--- config.mk ---
export PLATFORM = ihp-sg13g2
export DESIGN_NAME = dphy_delay_calib
export DESIGN_NICKNAME = d
export VERILOG_FILES = /design/src/rtl/dphy_delay_calib.sv
export SDC_FILE = /design/constraint.sdc
export NUM_CORES = 1
export LEC_CHECK = 0
export ABC_AREA = 1
export BUFFER_PORTS_ARGS = -buffer_cell sg13g2_buf_2
export CORE_AREA = 24 24 135 138
export CTS_CLUSTER_DIAMETER = 50
export DETAILED_ROUTE_END_ITERATION = 12
export DIE_AREA = 0 0 159 162
export HOLD_SLACK_MARGIN = 0.02
export PLACE_DENSITY_LB_ADDON = 0.05
export SLEW_MARGIN = 20
export SYNTH_ARGS = -nofsm -noshare
export SYNTH_HDL_FRONTEND = slang
export SYNTH_SLANG_ARGS = --single-unit
--- constraint.sdc ---
create_clock -name byte_clk -period 1.96 [get_ports byte_clk]
set_input_delay 0.392 -clock byte_clk [delete_from_list [all_inputs] [get_ports byte_clk]]
set_output_delay 0.392 -clock byte_clk [all_outputs]
set_load 0.05 [all_outputs]
--- src/rtl/dphy_delay_calib.sv ---
// rtl/dphy_delay_calib.sv - per-lane IDELAY tap sweep that centres each lane in its widest passing eye
module dphy_delay_calib #(
    parameter int DATA_LANES    = 2,
    parameter int SETTLE_CYCLES = 16,
    parameter int WINDOW_CYCLES = 1024,
    parameter int MIN_HITS      = 4,
    parameter int MIN_EYE       = 3
) (
    input  logic                    byte_clk,
    input  logic                    clk_loss_rst_d2,
    input  logic                    start_i,
    input  logic [DATA_LANES-1:0]   sync_hit_i,
    input  logic [DATA_LANES-1:0]   sync_err_i,
    output logic [DATA_LANES*5-1:0] lane_delay_o,
    output logic                    delay_ld_o,
    output logic                    busy_o,
    output logic                    done_o,
    output logic [DATA_LANES-1:0]   fail_o
);
    localparam int LANE_W  = (DATA_LANES > 1) ? $clog2(DATA_LANES) : 1;
    localparam int CNT_MAX = (SETTLE_CYCLES > WINDOW_CYCLES) ? SETTLE_CYCLES : WINDOW_CYCLES;
    localparam int CNT_W   = $clog2(CNT_MAX + 1);
    localparam int HIT_W   = $clog2(MIN_HITS + 1);
    localparam logic [CNT_W-1:0]  SETTLE_LAST = CNT_W'(SETTLE_CYCLES - 1);
    localparam logic [CNT_W-1:0]  WINDOW_LAST = CNT_W'(WINDOW_CYCLES - 1);
    localparam logic [HIT_W-1:0]  HIT_SAT     = HIT_W'(MIN_HITS);
    localparam logic [5:0]        EYE_MIN     = 6'(MIN_EYE);
    localparam logic [LANE_W-1:0] LANE_LAST   = LANE_W'(DATA_LANES - 1);

    typedef enum logic [2:0] {
        S_IDLE, S_LOAD, S_SETTLE, S_OBSERVE, S_EVAL, S_COMMIT, S_DONE
    } state_t;

    state_t                          r_state;
    logic [LANE_W-1:0]               r_lane;
    logic [4:0]                      r_tap;
    logic [CNT_W-1:0]                r_cnt;
    logic [HIT_W-1:0]                r_hits;
    logic                            r_err;
    logic [5:0]                      r_run;
    logic [4:0]                      r_run_start;
    logic [5:0]                      r_best_len;
    logic [4:0]                      r_best_start;
    logic [DATA_LANES-1:0][4:0]      r_delay;
    logic                            r_ld;
    logic                            r_busy;
    logic                            r_done;
    logic [DATA_LANES-1:0]           r_fail;

    logic       w_hit;
    logic       w_err;
    logic       w_pass;
    logic [5:0] w_run_nxt;
    logic [4:0] w_run_start_nxt;
    logic       w_better;
    logic [5:0] w_best_len_nxt;
    logic [4:0] w_best_start_nxt;
    logic [5:0] w_centre;
    logic       w_eye_ok;

    assign w_hit  = sync_hit_i[r_lane];
    assign w_err  = sync_err_i[r_lane];
    assign w_pass = (r_hits == HIT_SAT) && !r_err;

    // Tracker values after this tap's verdict; the last tap's verdict feeds the commit directly.
    assign w_run_nxt        = w_pass ? (r_run + 6'd1) : 6'd0;
    assign w_run_start_nxt  = (w_pass && (r_run == 6'd0)) ? r_tap : r_run_start;
    assign w_better         = w_run_nxt > r_best_len;
    assign w_best_len_nxt   = w_better ? w_run_nxt : r_best_len;
    assign w_best_start_nxt = w_better ? w_run_start_nxt : r_best_start;
    assign w_centre         = 6'(w_best_start_nxt) + ((w_best_len_nxt - 6'd1) >> 1);
    assign w_eye_ok         = w_best_len_nxt >= EYE_MIN;

    always_ff @(posedge byte_clk or posedge clk_loss_rst_d2) begin
        if (clk_loss_rst_d2) begin
            r_state      <= S_IDLE;
            r_lane       <= '0;
            r_tap        <= '0;
            r_cnt        <= '0;
            r_hits       <= '0;
            r_err        <= 1'b0;
            r_run        <= '0;
            r_run_start  <= '0;
            r_best_len   <= '0;
            r_best_start <= '0;
            r_delay      <= '0;
            r_ld         <= 1'b0;
            r_busy       <= 1'b0;
            r_done       <= 1'b0;
            r_fail       <= '0;
        end else begin
            r_ld   <= 1'b0;
            r_done <= 1'b0;
            case (r_state)
                S_IDLE: begin
                    if (start_i) begin
                        r_lane       <= '0;
                        r_tap        <= '0;
                        r_run        <= '0;
                        r_run_start  <= '0;
                        r_best_len   <= '0;
                        r_best_start <= '0;
                        r_fail       <= '0;
                        r_busy       <= 1'b1;
                        r_delay[0]   <= 5'd0;
                        r_ld         <= 1'b1;
                        r_state      <= S_LOAD;
                    end
                end
                S_LOAD: begin
                    r_cnt   <= '0;
                    r_hits  <= '0;
                    r_err   <= 1'b0;
                    r_state <= S_SETTLE;
                end
                S_SETTLE: begin
                    if (r_cnt == SETTLE_LAST) begin
                        r_cnt   <= '0;
                        r_state <= S_OBSERVE;
                    end else begin
                        r_cnt <= r_cnt + 1'b1;
                    end
                end
                S_OBSERVE: begin
                    if (w_hit && (r_hits != HIT_SAT)) r_hits <= r_hits + 1'b1;
                    if (w_err) r_err <= 1'b1;
                    if (r_cnt == WINDOW_LAST) begin
                        r_cnt   <= '0;
                        r_state <= S_EVAL;
                    end else begin
                        r_cnt <= r_cnt + 1'b1;
                    end
                end
                S_EVAL: begin
                    r_run        <= w_run_nxt;
                    r_run_start  <= w_run_start_nxt;
                    r_best_len   <= w_best_len_nxt;
                    r_best_start <= w_best_start_nxt;
                    r_ld         <= 1'b1;
                    if (r_tap == 5'd31) begin
                        r_delay[r_lane] <= w_eye_ok ? w_centre[4:0] : 5'd0;
                        r_fail[r_lane]  <= !w_eye_ok;
                        r_state         <= S_COMMIT;
                    end else begin
                        r_tap           <= r_tap + 5'd1;
                        r_delay[r_lane] <= r_tap + 5'd1;
                        r_state         <= S_LOAD;
                    end
                end
                S_COMMIT: begin
                    r_tap        <= '0;
                    r_run        <= '0;
                    r_run_start  <= '0;
                    r_best_len   <= '0;
                    r_best_start <= '0;
                    if (r_lane == LANE_LAST) begin
                        r_done  <= 1'b1;
                        r_state <= S_DONE;
                    end else begin
                        r_lane                 <= r_lane + 1'b1;
                        r_delay[r_lane + 1'b1] <= 5'd0;
                        r_ld                   <= 1'b1;
                        r_state                <= S_LOAD;
                    end
                end
                S_DONE: begin
                    r_busy  <= 1'b0;
                    r_state <= S_IDLE;
                end
                default: r_state <= S_IDLE;
            endcase
        end
    end

    assign lane_delay_o = r_delay;
    assign delay_ld_o   = r_ld;
    assign busy_o       = r_busy;
    assign done_o       = r_done;
    assign fail_o       = r_fail;
endmodule

Word level (Yosys, flattened, before mapping)
Index checks and enable logic that the tools add are counted.
{ "op_classes": {"addsub": 7, "mul": 0, "div_mod_pow": 0, "magnitude_cmp": 6, "n_eq_ne": 19, "shifts": 0, "mux": 56, "bitwise_logic": 2, "reduce_logical": 26} }
{ "op_table": {"columns": ["op", "count"], "rows": [
  ["case mux 5 bit (3 select lines)", 4],
  ["case mux 6 bit (3 select lines)", 2],
  ["two-way mux 5 bit", 7],
  ["case mux 11 bit (3 select lines)", 1],
  ["two-way mux 11 bit", 2],
  ["bitwise mux 10 bit", 2],
  ["two-way mux 10 bit", 2],
  ["two-way mux 3 bit", 6],
  ["two-way mux 6 bit", 3],
  ["case mux 3 bit (6 select lines)", 1],
  ["inequality test 2 bit (second input constant)", 8],
  ["two-way mux 1 bit", 13],
  ["equality test 3 bit (second input constant)", 4],
  ["AND reduction 2 bit", 6],
  ["AND reduction 3 bit", 4],
  ["adder 11 x 1 -> 11 bit (second input constant)", 1],
  ["equality test 11 x 10 -> 1 bit (second input constant)", 1],
  ["equality test 11 x 4 -> 1 bit (second input constant)", 1],
  ["AND 10 bit", 1],
  ["demux 5 bit (select 1 bit)", 2],
  ["NOT 10 bit", 1],
  ["case mux 5 bit (2 select lines)", 1],
  ["nonzero test 2 bit", 5],
  ["adder 6 x 1 -> 6 bit (second input constant)", 1],
  ["25 further kinds", 37]
]} }
{ "word_totals": {"reg_bits": 61, "latchBits": 0, "ramBits": 0, "mem_bits_ro": 0, "input_bits": 7, "out_inout_bits": 15, "elab_cells": 132, "memories": 0} }

Logic depth before layout (Yosys ltp)
Gate-level depths: netlist of the first run.
{ "logic_depth": {"ltp_word": 11, "ltp_mapped": 27, "depth_no_buf": 26} }

Least setup slack after synthesis of the first run
OpenSTA, ideal clock, no wires.
{ "synth_timing": {"path_kind": "flip-flop to flip-flop", "start": "register r_hits[0]", "end": "register r_delay, in the netlist lane_delay_o[4]", "setup_time_ns": 0.118, "t_arrival_ns": 1.840, "t_required_ns": 1.842, "path_slack_ns": 0.002, "stages_incl_launch_ff": 23, "path_buffers": 1, "period_less_slack_ns": 1.958, "path_cell_list": "dfrbpq_1 > nor2_2 > nand2_2 > nor2_2 > nand3_1 > a21oi_1 > nand2_1 > nand2_2 > nand2_2 > buf_8 > nand2_2 > nand2_2 > nor2_2 > nand3_1 > nand2_1 > nand3_1 > nor2b_2 > nor2b_2 > o21ai_1 > nand3_1 > nand2_1 > nand2_1 > nand2_1"} }
{ "synth_via": {"elab_chain_len": 11, "elab_cells_between_ends": 15, "cone_classes": "2 x add/sub; 2 x order compare; 1 x eq/ne; 8 x mux; 2 x reduce/logical"} }
{ "synth_lines": {"columns": ["element", "line_no", "source"], "rows": [
  ["start: declaration", "38", "logic [HIT_W-1:0] r_hits;"],
  ["start signal: assignment", "125", "if (w_hit && (r_hits != HIT_SAT)) r_hits <= r_hits + 1'b1;"],
  ["equality test 3 bit *", "63", "assign w_pass = (r_hits == HIT_SAT) && !r_err;"],
  ["logical AND 1 bit *", "63", null],
  ["two-way mux 6 bit", "66", "assign w_run_nxt = w_pass ? (r_run + 6'd1) : 6'd0;"],
  ["> comparator 6 bit", "68", "assign w_better = w_run_nxt > r_best_len;"],
  ["two-way mux 6 bit", "69", "assign w_best_len_nxt = w_better ? w_run_nxt : r_best_len;"],
  ["subtractor 6 x 1 -> 6 bit", "71", "assign w_centre = 6'(w_best_start_nxt) + ((w_best_len_nxt - 6'd1) >> 1);"],
  ["adder 5 bit", "71", null],
  ["two-way mux 5 bit *", "141", "r_delay[r_lane] <= w_eye_ok ? w_centre[4:0] : 5'd0;"],
  ["bitwise mux 10 bit *", "141", null],
  ["two-way mux 10 bit *", "140", "if (r_tap == 5'd31) begin"],
  ["case mux 5 bit (3 select lines) *", "94", "case (r_state)"],
  ["end signal: indexed assignment", "141", null],
  ["end signal: indexed assignment", "146", "r_delay[r_lane] <= r_tap + 5'd1;"],
  ["end: declaration", "44", "logic [DATA_LANES-1:0][4:0] r_delay;"]
]} }
Mark *: on every way between the ends. The rest lies on a longest branch, timed or not.
A chain may end at the register's enable or synchronous reset.

Worst setup path after layout of the first run
{ "layout_timing": {"start": "register r_hits[1]", "end": "register r_delay, in the netlist lane_delay_o[4]"} }
Same word-level chain as after synthesis.

==> results.cfg, run 1 <==
[outcome]
outcome = complete, but fails checks
violations = fanout limit, setup timing

[global_route]
grt_pass1_vias = 3492
track_usage = 0.0686
antenna_found_initial = 0
grt-ovfl-total = 0
grt_pass1_wl_um = 20700
grt_start_max_net_pins = 17

[logic_synthesis]
synth_area_sq_mm = 0.00633
postSynthCellCount = 471
synth_cell_type_count = 25
yosys_warnings = 1
syn_nets = 478
ys_seq_area_frac = 0.472
ys_seq_elements = 61
synthTopCellsByArea = dfrbpq_1 47%, nand2_1 10%, o21ai_1 8.3%, nor2_1 6.8%, inv_1 6.0%
synth_top_cell_by_area = dfrbpq_1
synth_top_area_frac = 0.472
synth_area_per_cell_sq_um = 13.4

[sta]
clock_skew_ns = 0.00652
fin_crit_sh = 1.19
max_slew_margin = 0.862
grt_setup_unrepaired = yes
fin_setup_tns_ns = -2.79
hold_violations = 0
period_needed_ns = 2.32
finalSetupViolations = 12
clock.fmax_ghz = 0.430
fin_ws_ns = -0.365
drv_fanout = 1
worstMarginPinSlew_ns = 0.345
drv_slew = 0

[route]
wl_metal4_um = 403
via_count = 3451
dr.pass1.iters = 4
final_antenna_net_count = 0
wl_metal2_um = 6900
via_per_inst = 5.76
wl_um = 12600
dr_wl_metal3_um = 5270
wl_per_cell_um = 21.0
drt_iter0_drc = 220
drc = 0

[floorplanning]
io_pins = 22
coreArea_sq_mm = 0.0122
tap_cells = 0
die_h_um = 162
die_w_um = 159
start_util = 0.521
die-area_sq_mm = 0.0258
rows = 29

[pwr]
peakVddDrop_mv = 6.91
p_leak_nw = 311
power.density_mw_per_mm2 = 569
p_int_mw = 3.13
power_mw = 4.44
clkPwrFrac = 0.218
power_frac_comb = 0.304
netSwitchingPower_mw = 1.31
switching_share = 0.296
seq_power_share = 0.478

[clock_tree]
root_buffer = buf_4
cts_buffers = 17
cts_tree = built
clkLatencyLatePin_ns = 0.33
path_clk_slew_ns = 0.03
holdBufCountCts = 0
htree_levels = 4
cts.sinks = 61
clk_path_buf_depth = 2

[cells_and_area]
syn2layout_area_growth_pct = 23.3
n_antenna_cell = 0
nets = 605
final_common_cell = buf_1
fin_util = 0.642
register_area_sq_mm = 0.00299
fillCellCount = 662
mostFrequentLayoutCells = 86 x buf_1, 72 x nand2_1, 70 x inv_1
drive_gt1_frac = 0.190
multi_input_area_sq_mm = 0.00300

[setup_path]
crit_family = simple AND/OR/NAND/NOR gates
slowest_stage = dfrbpq_2
critPathArrivalTime_ns = 2.54
max_stage_delay_ns = 0.19
required_ns = 2.17
path_buf_inv = 2
endpoint_kind = flop
crit_top_cell = nand2_2
cp_max_fo = 6
start_kind = flop
crit_type = flop to flop

[flow_run]
drv_cap = 0

[min_path]
min_path_type = flop to flop

[place]
io_buffers = 21
gp_congestion = 0.466
dp.final_hpwl_um = 9480
==> registers in the layout, indices dropped and copies added, names as in the netlist <==
signal	count
busy_o	1
delay_ld_o	1
done_o	1
fail_o	2
lane_delay_o	10
r_best_len	6
r_best_start	5
r_cnt	11
r_err	1
r_hits	3
r_lane	1
r_run	6
r_run_start	5
r_state	3
r_tap	5
==> power by group through the flow <==
stage | Combinational, mW | Clock (mW) | Sequential, mW
after floorplan | 0.681 | 0 | 2.25
after global placement | 1.17 | 0 | 2.12
after detailed placement | 1.20 | 0 | 2.13
after CTS | 1.30 | 0.986 | 2.11
after global routing | 1.50 | 1.04 | 2.14
final | 1.35 | 0.970 | 2.12
==> synth_stat cells <==
cell	n
xor2_1	1
nand2_2	11
nor3_1	11
buf_1	8
nor2_2	5
nor4_1	2
a21oi_2	2
nand3_1	23
o21ai_1	58
buf_2	1
xnor2_1	7
nor2_1	59
a22oi_1	6
nand2b_1	11
nand4_1	2
nor3_2	1
buf_4	1
inv_1	70
nand2_1	87
nor2b_2	4
dfrbpq_1	61
buf_8	1
a21oi_1	34
nor2b_1	2
a21o_1	3
==> metrics by stage <==
| step | instance area (sq um) | setup WS, ns | std cells | hold slack (ns) |
|---|---|---|---|---|
| final | 7810 | -0.365 | 599 | 0.289 |
| after detailed placement | 7040 | -0.289 | 561 | 0.283 |
| after global placement | 7040 | -0.160 | 561 | 0.279 |
| after CTS | 7680 | -0.199 | 605 | 0.290 |
| after global routing | 7810 | -0.576 | 599 | 0.285 |
| after floorplan | 6330 | 0.00244 | 471 | 0.269 |
==> final timing paths <==
path / slack (ns) / from / depth (start not counted) / end
max: -0.36 / r_hits[1] / 27 / lane_delay_o[4]
min: 0.29 / r_best_start[2] / 2 / r_best_start[2]
min reg2reg: 0.29 / r_best_start[2] / 2 / r_best_start[2]
max in group asynchronous: 1.10 / clk_loss_rst_d2 / 4 / lane_delay_o[8]
min in group asynchronous: 0.39 / clk_loss_rst_d2 / 2 / r_run_start[1]
max reg2reg: -0.36 / r_hits[1] / 27 / lane_delay_o[4]
==> final cells by class <==
class,count,area share
Multi-Input combinational cell,329,0.385
Sequential cell,61,0.384
Timing Repair Buffer,119,0.130
Clock buffer,17,0.0502
Inverter,70,0.0495
Clock inverter,3,0.00209
==> tightest hold or removal path, cell delays in order (launching register included) <==
cell and delay, ns:
dfrbpq_1 0.18, nand2_1 0.04, o21ai_1 0.04
==> per-layer routing <==
metal / up-vias / track usage / share of wire
Metal2: 1542 / 0.175 / 0.55
Metal5: - / 0 / 0
Metal3: 88 / 0.105 / 0.42
Metal1: 1821 / - / -
Metal4: 0 / 0.00282 / 0.032
==> kinds of logic (layout without fill, tap and decap cells) <==
group | after synthesis | in the layout | synth area share
xor gates and xnor gates | 8 | 8 | 0.0183
buffers and inverters | 81 | 209 | 0.0768
AOI/OAI and AO/OA | 103 | 103 | 0.153
and+or+nand+nor | 218 | 218 | 0.280
DFF | 61 | 61 | 0.472
==> timing repair <==
item | CTS | global route
pin swaps | 13 | 29
setup buffers | 24 | 8
setup endpoints to repair | 12 | 18
resized for setup | 14 | 35
Power figures use the tool's default switching activity.
==> inputs of run 2 (changes only) <==
--- a/config.mk
+++ b/config.mk
@@ -5,12 +5,11 @@
 export SDC_FILE = /design/constraint.sdc
 export NUM_CORES = 1
 export LEC_CHECK = 0
-export ABC_AREA = 1
 export BUFFER_PORTS_ARGS = -buffer_cell sg13g2_buf_2
-export CORE_AREA = 24 24 135 138
+export CORE_AREA = 24 24 144 147
 export CTS_CLUSTER_DIAMETER = 50
 export DETAILED_ROUTE_END_ITERATION = 12
-export DIE_AREA = 0 0 159 162
+export DIE_AREA = 0 0 168 171
 export HOLD_SLACK_MARGIN = 0.02
 export PLACE_DENSITY_LB_ADDON = 0.05
 export SLEW_MARGIN = 20
==> run 2 against run 1 <==
Effect of this change: die area increased by 12%; sequential share of layout area is 1.1 points lower; the flow finishes with violations (fanout limit); hold slack lost 0.0069 ns; critical path depth decreased by 17; highest routed layer unchanged; combinational power decreased by 7%; sequential power is essentially flat.
==> results.cfg, run 2 <==
[outcome]
outcome = complete, but fails checks
violations = fanout limit

[setup_path]
r2r-end = lane_delay_o[4]
required_ns = 2.17
timing.reg2reg.setup_slack_ns = 0.1
critPathArrivalTime_ns = 2.07
endpoint_kind = flop
crit_type = flop to flop
cp_max_fo = 7
reg2reg_depth = 10
reg2reg_from = r_run[2]
start_kind = flop

[cells_and_area]
design_area_sq_mm = 0.00803
nets = 571
final_common_cell = dfrbpq_1
syn2layout_area_growth_pct = 8.09
mostFrequentLayoutCells = 58 x dfrbpq_1, 50 x buf_1, 49 x o21ai_1
multi_input_area_sq_mm = 0.00374
layoutNonFillerInstCount = 565
fin_util = 0.571
fillCellCount = 777
top_register = r_cnt
drive_gt1_frac = 0.131
largest_reg_flops = 11
n_antenna_cell = 0
register_area_sq_mm = 0.00299

[clock_tree]
cts_tree = built
root_buffer = buf_4
htree_levels = 4
cts_buffers = 17
clk_path_buf_depth = 2
holdBufCountCts = 0
path_clk_slew_ns = 0.03
clkLatencyLatePin_ns = 0.33
cts.sinks = 61

[flow_run]
drv_cap = 0

[route]
wl_metal2_um = 7250
wl_um = 14800
via_per_inst = 6.76
drc = 0
dr_wl_metal3_um = 6870
final_antenna_net_count = 0
wl_metal4_um = 674
via_count = 3822
drt_iter0_drc = 315
wl_per_cell_um = 26.2
dr.pass1.iters = 5

[floorplanning]
rows = 31
die_w_um = 168
coreArea_sq_mm = 0.0141
start_util = 0.528
tap_cells = 0
die-area_sq_mm = 0.0287
die_h_um = 171
io_pins = 22

[sta]
worstMarginPinSlew_ns = 0.378
grt_setup_unrepaired = yes
drv_fanout = 1
fin_ws_ns = 0.0995
fin_crit_sh = 0.949
clock_skew_ns = 0.00709
period_needed_ns = 1.86
fin_setup_tns_ns = 0
max_slew_margin = 0.849
clock.fmax_ghz = 0.538
drv_slew = 0
hold_violations = 0
finalSetupViolations = 0

[logic_synthesis]
synth_area_per_cell_sq_um = 14.6
syn_nets = 516
ys_seq_elements = 61
synth_ff_type = dfrbpq_1
yosysMostFrequentCell = dfrbpq_1
synth_commonest_cells = 61 x dfrbpq_1, 49 x o21ai_1, 41 x nand2_1
ys_seq_area_frac = 0.402
synthTopCellsByArea = dfrbpq_1 40%, o21ai_1 6.0%, a22oi_1 4.7%, nand2_1 4.0%, a21o_1 3.9%
synth_top_cell_by_area = dfrbpq_1
synth_cell_type_count = 36
yosys_warnings = 1
postSynthCellCount = 509
synth_area_sq_mm = 0.00743
synth_top_area_frac = 0.402

[pwr]
p_leak_nw = 419
switching_share = 0.300
p_int_mw = 3.04
power_frac_comb = 0.290
peakVddDrop_mv = 4.36
netSwitchingPower_mw = 1.30
seq_power_share = 0.481
power.density_mw_per_mm2 = 540
clkPwrFrac = 0.228

[min_path]
holdPathStages = 2
min_path_type = flop to flop
hold_path_startpoint = lane_delay_o[5]
worstHoldEndpoint = lane_delay_o[5]

[global_route]
antenna_found_initial = 0
grt_start_max_net_pins = 17
track_usage = 0.0720
grt_pass1_vias = 3687
grt_pass1_wl_um = 23700
grt-ovfl-total = 0

[place]
post_dp_cell_area_sq_mm = 0.00748
gp_congestion = 0.486
pre_cts_ws_ns = 0.0538
io_buffers = 21
dp.final_hpwl_um = 11100
dpl.cell_count = 536
[run 2: changes by cell type in the layout (fill, tap and decap cells not counted), sizes merged, moves of 10 or more]
cell    before  now
a21o         3   23
buf        136   97
xnor2        7   17
inv         73   43
nand2       98   42
and2         0   13
a22oi        6   32
nor4         2   13
a221oi       0   11
a21oi       36   22
nand3       23   13
mux2         0   14
nor2        64   41
or2          0   10
[run 2: area by class of cell]
| type | count | area share |
|---|---|---|
| inverter | 40 | 0.0271 |
| sequential | 61 | 0.373 |
| clock inverter | 3 | 0.00203 |
| clock buffer | 17 | 0.0488 |
| timing repair buffer | 80 | 0.0825 |
| multi-input combinational | 364 | 0.467 |
[run 2: power groups by stage]
stage	Combinational [mW]	Clock, mW	Sequential (mW)
CTS	1.21	1.01	2.09
floorplan	0.907	0	2.12
finish	1.26	0.990	2.09
global placement	1.19	0	2.10
global route	1.41	1.06	2.11
detailed placement	1.20	0	2.11
[run 2: repair_timing]
action | 4_1_cts | 5_1_grt
gates resized for setup | 0 | 16
setup buffers | 0 | 9
endpoints found under the setup margin | 0 | 10
[run 2: per-stage QoR]
step           hold WS (ns)  power (mW)
2_1_floorplan         0.269        3.03
3_3_place_gp          0.277        3.29
3_5_place_dp          0.276        3.31
4_1_cts               0.285        4.30
5_1_grt               0.303        4.58
6_report              0.282        4.34
[run 2: metal layers]
metal   track usage  vias up  share of wire
Metal1            -     1923              -
Metal2        0.177     1769           0.49
Metal5            0        -              0
Metal3        0.118      130           0.46
Metal4            0        0          0.046
[run 2: how the worst max path moves through the flow]
| stage | startpoint | to | cells after the start |
|---|---|---|---|
| 6_report | r_run[2] | lane_delay_o[4] | 10 |
| 5_1_grt | r_run[2] | lane_delay_o[4] | 10 |
| 4_1_cts | r_run[3] | lane_delay_o[4] | 10 |
| 3_5_place_dp | r_run[3] | lane_delay_o[4] | 10 |
| 3_3_place_gp | r_run[0] | lane_delay_o[8] | 11 |
| 2_1_floorplan | r_run[2] | lane_delay_o[9] | 13 |
[run 2: cell families after synthesis]
logic type	after synthesis	synth area share
simple gates	194	0.230
compound gates	137	0.195
buf+inv	84	0.0990
flops	61	0.402
xor+xnor	19	0.0371
mux	14	0.0359
[run 2: critical path, cell delays in order, from the launching register on]
cell and delay [ns]:
dfrbpq_1 0.21, and4_2 0.23, xnor2_1 0.14, a221oi_1 0.18, o21ai_1 0.10, buf_2 0.13
a21oi_1 0.16, and4_2 0.24, or2_1 0.10, a221oi_1 0.09, or3_1 0.16
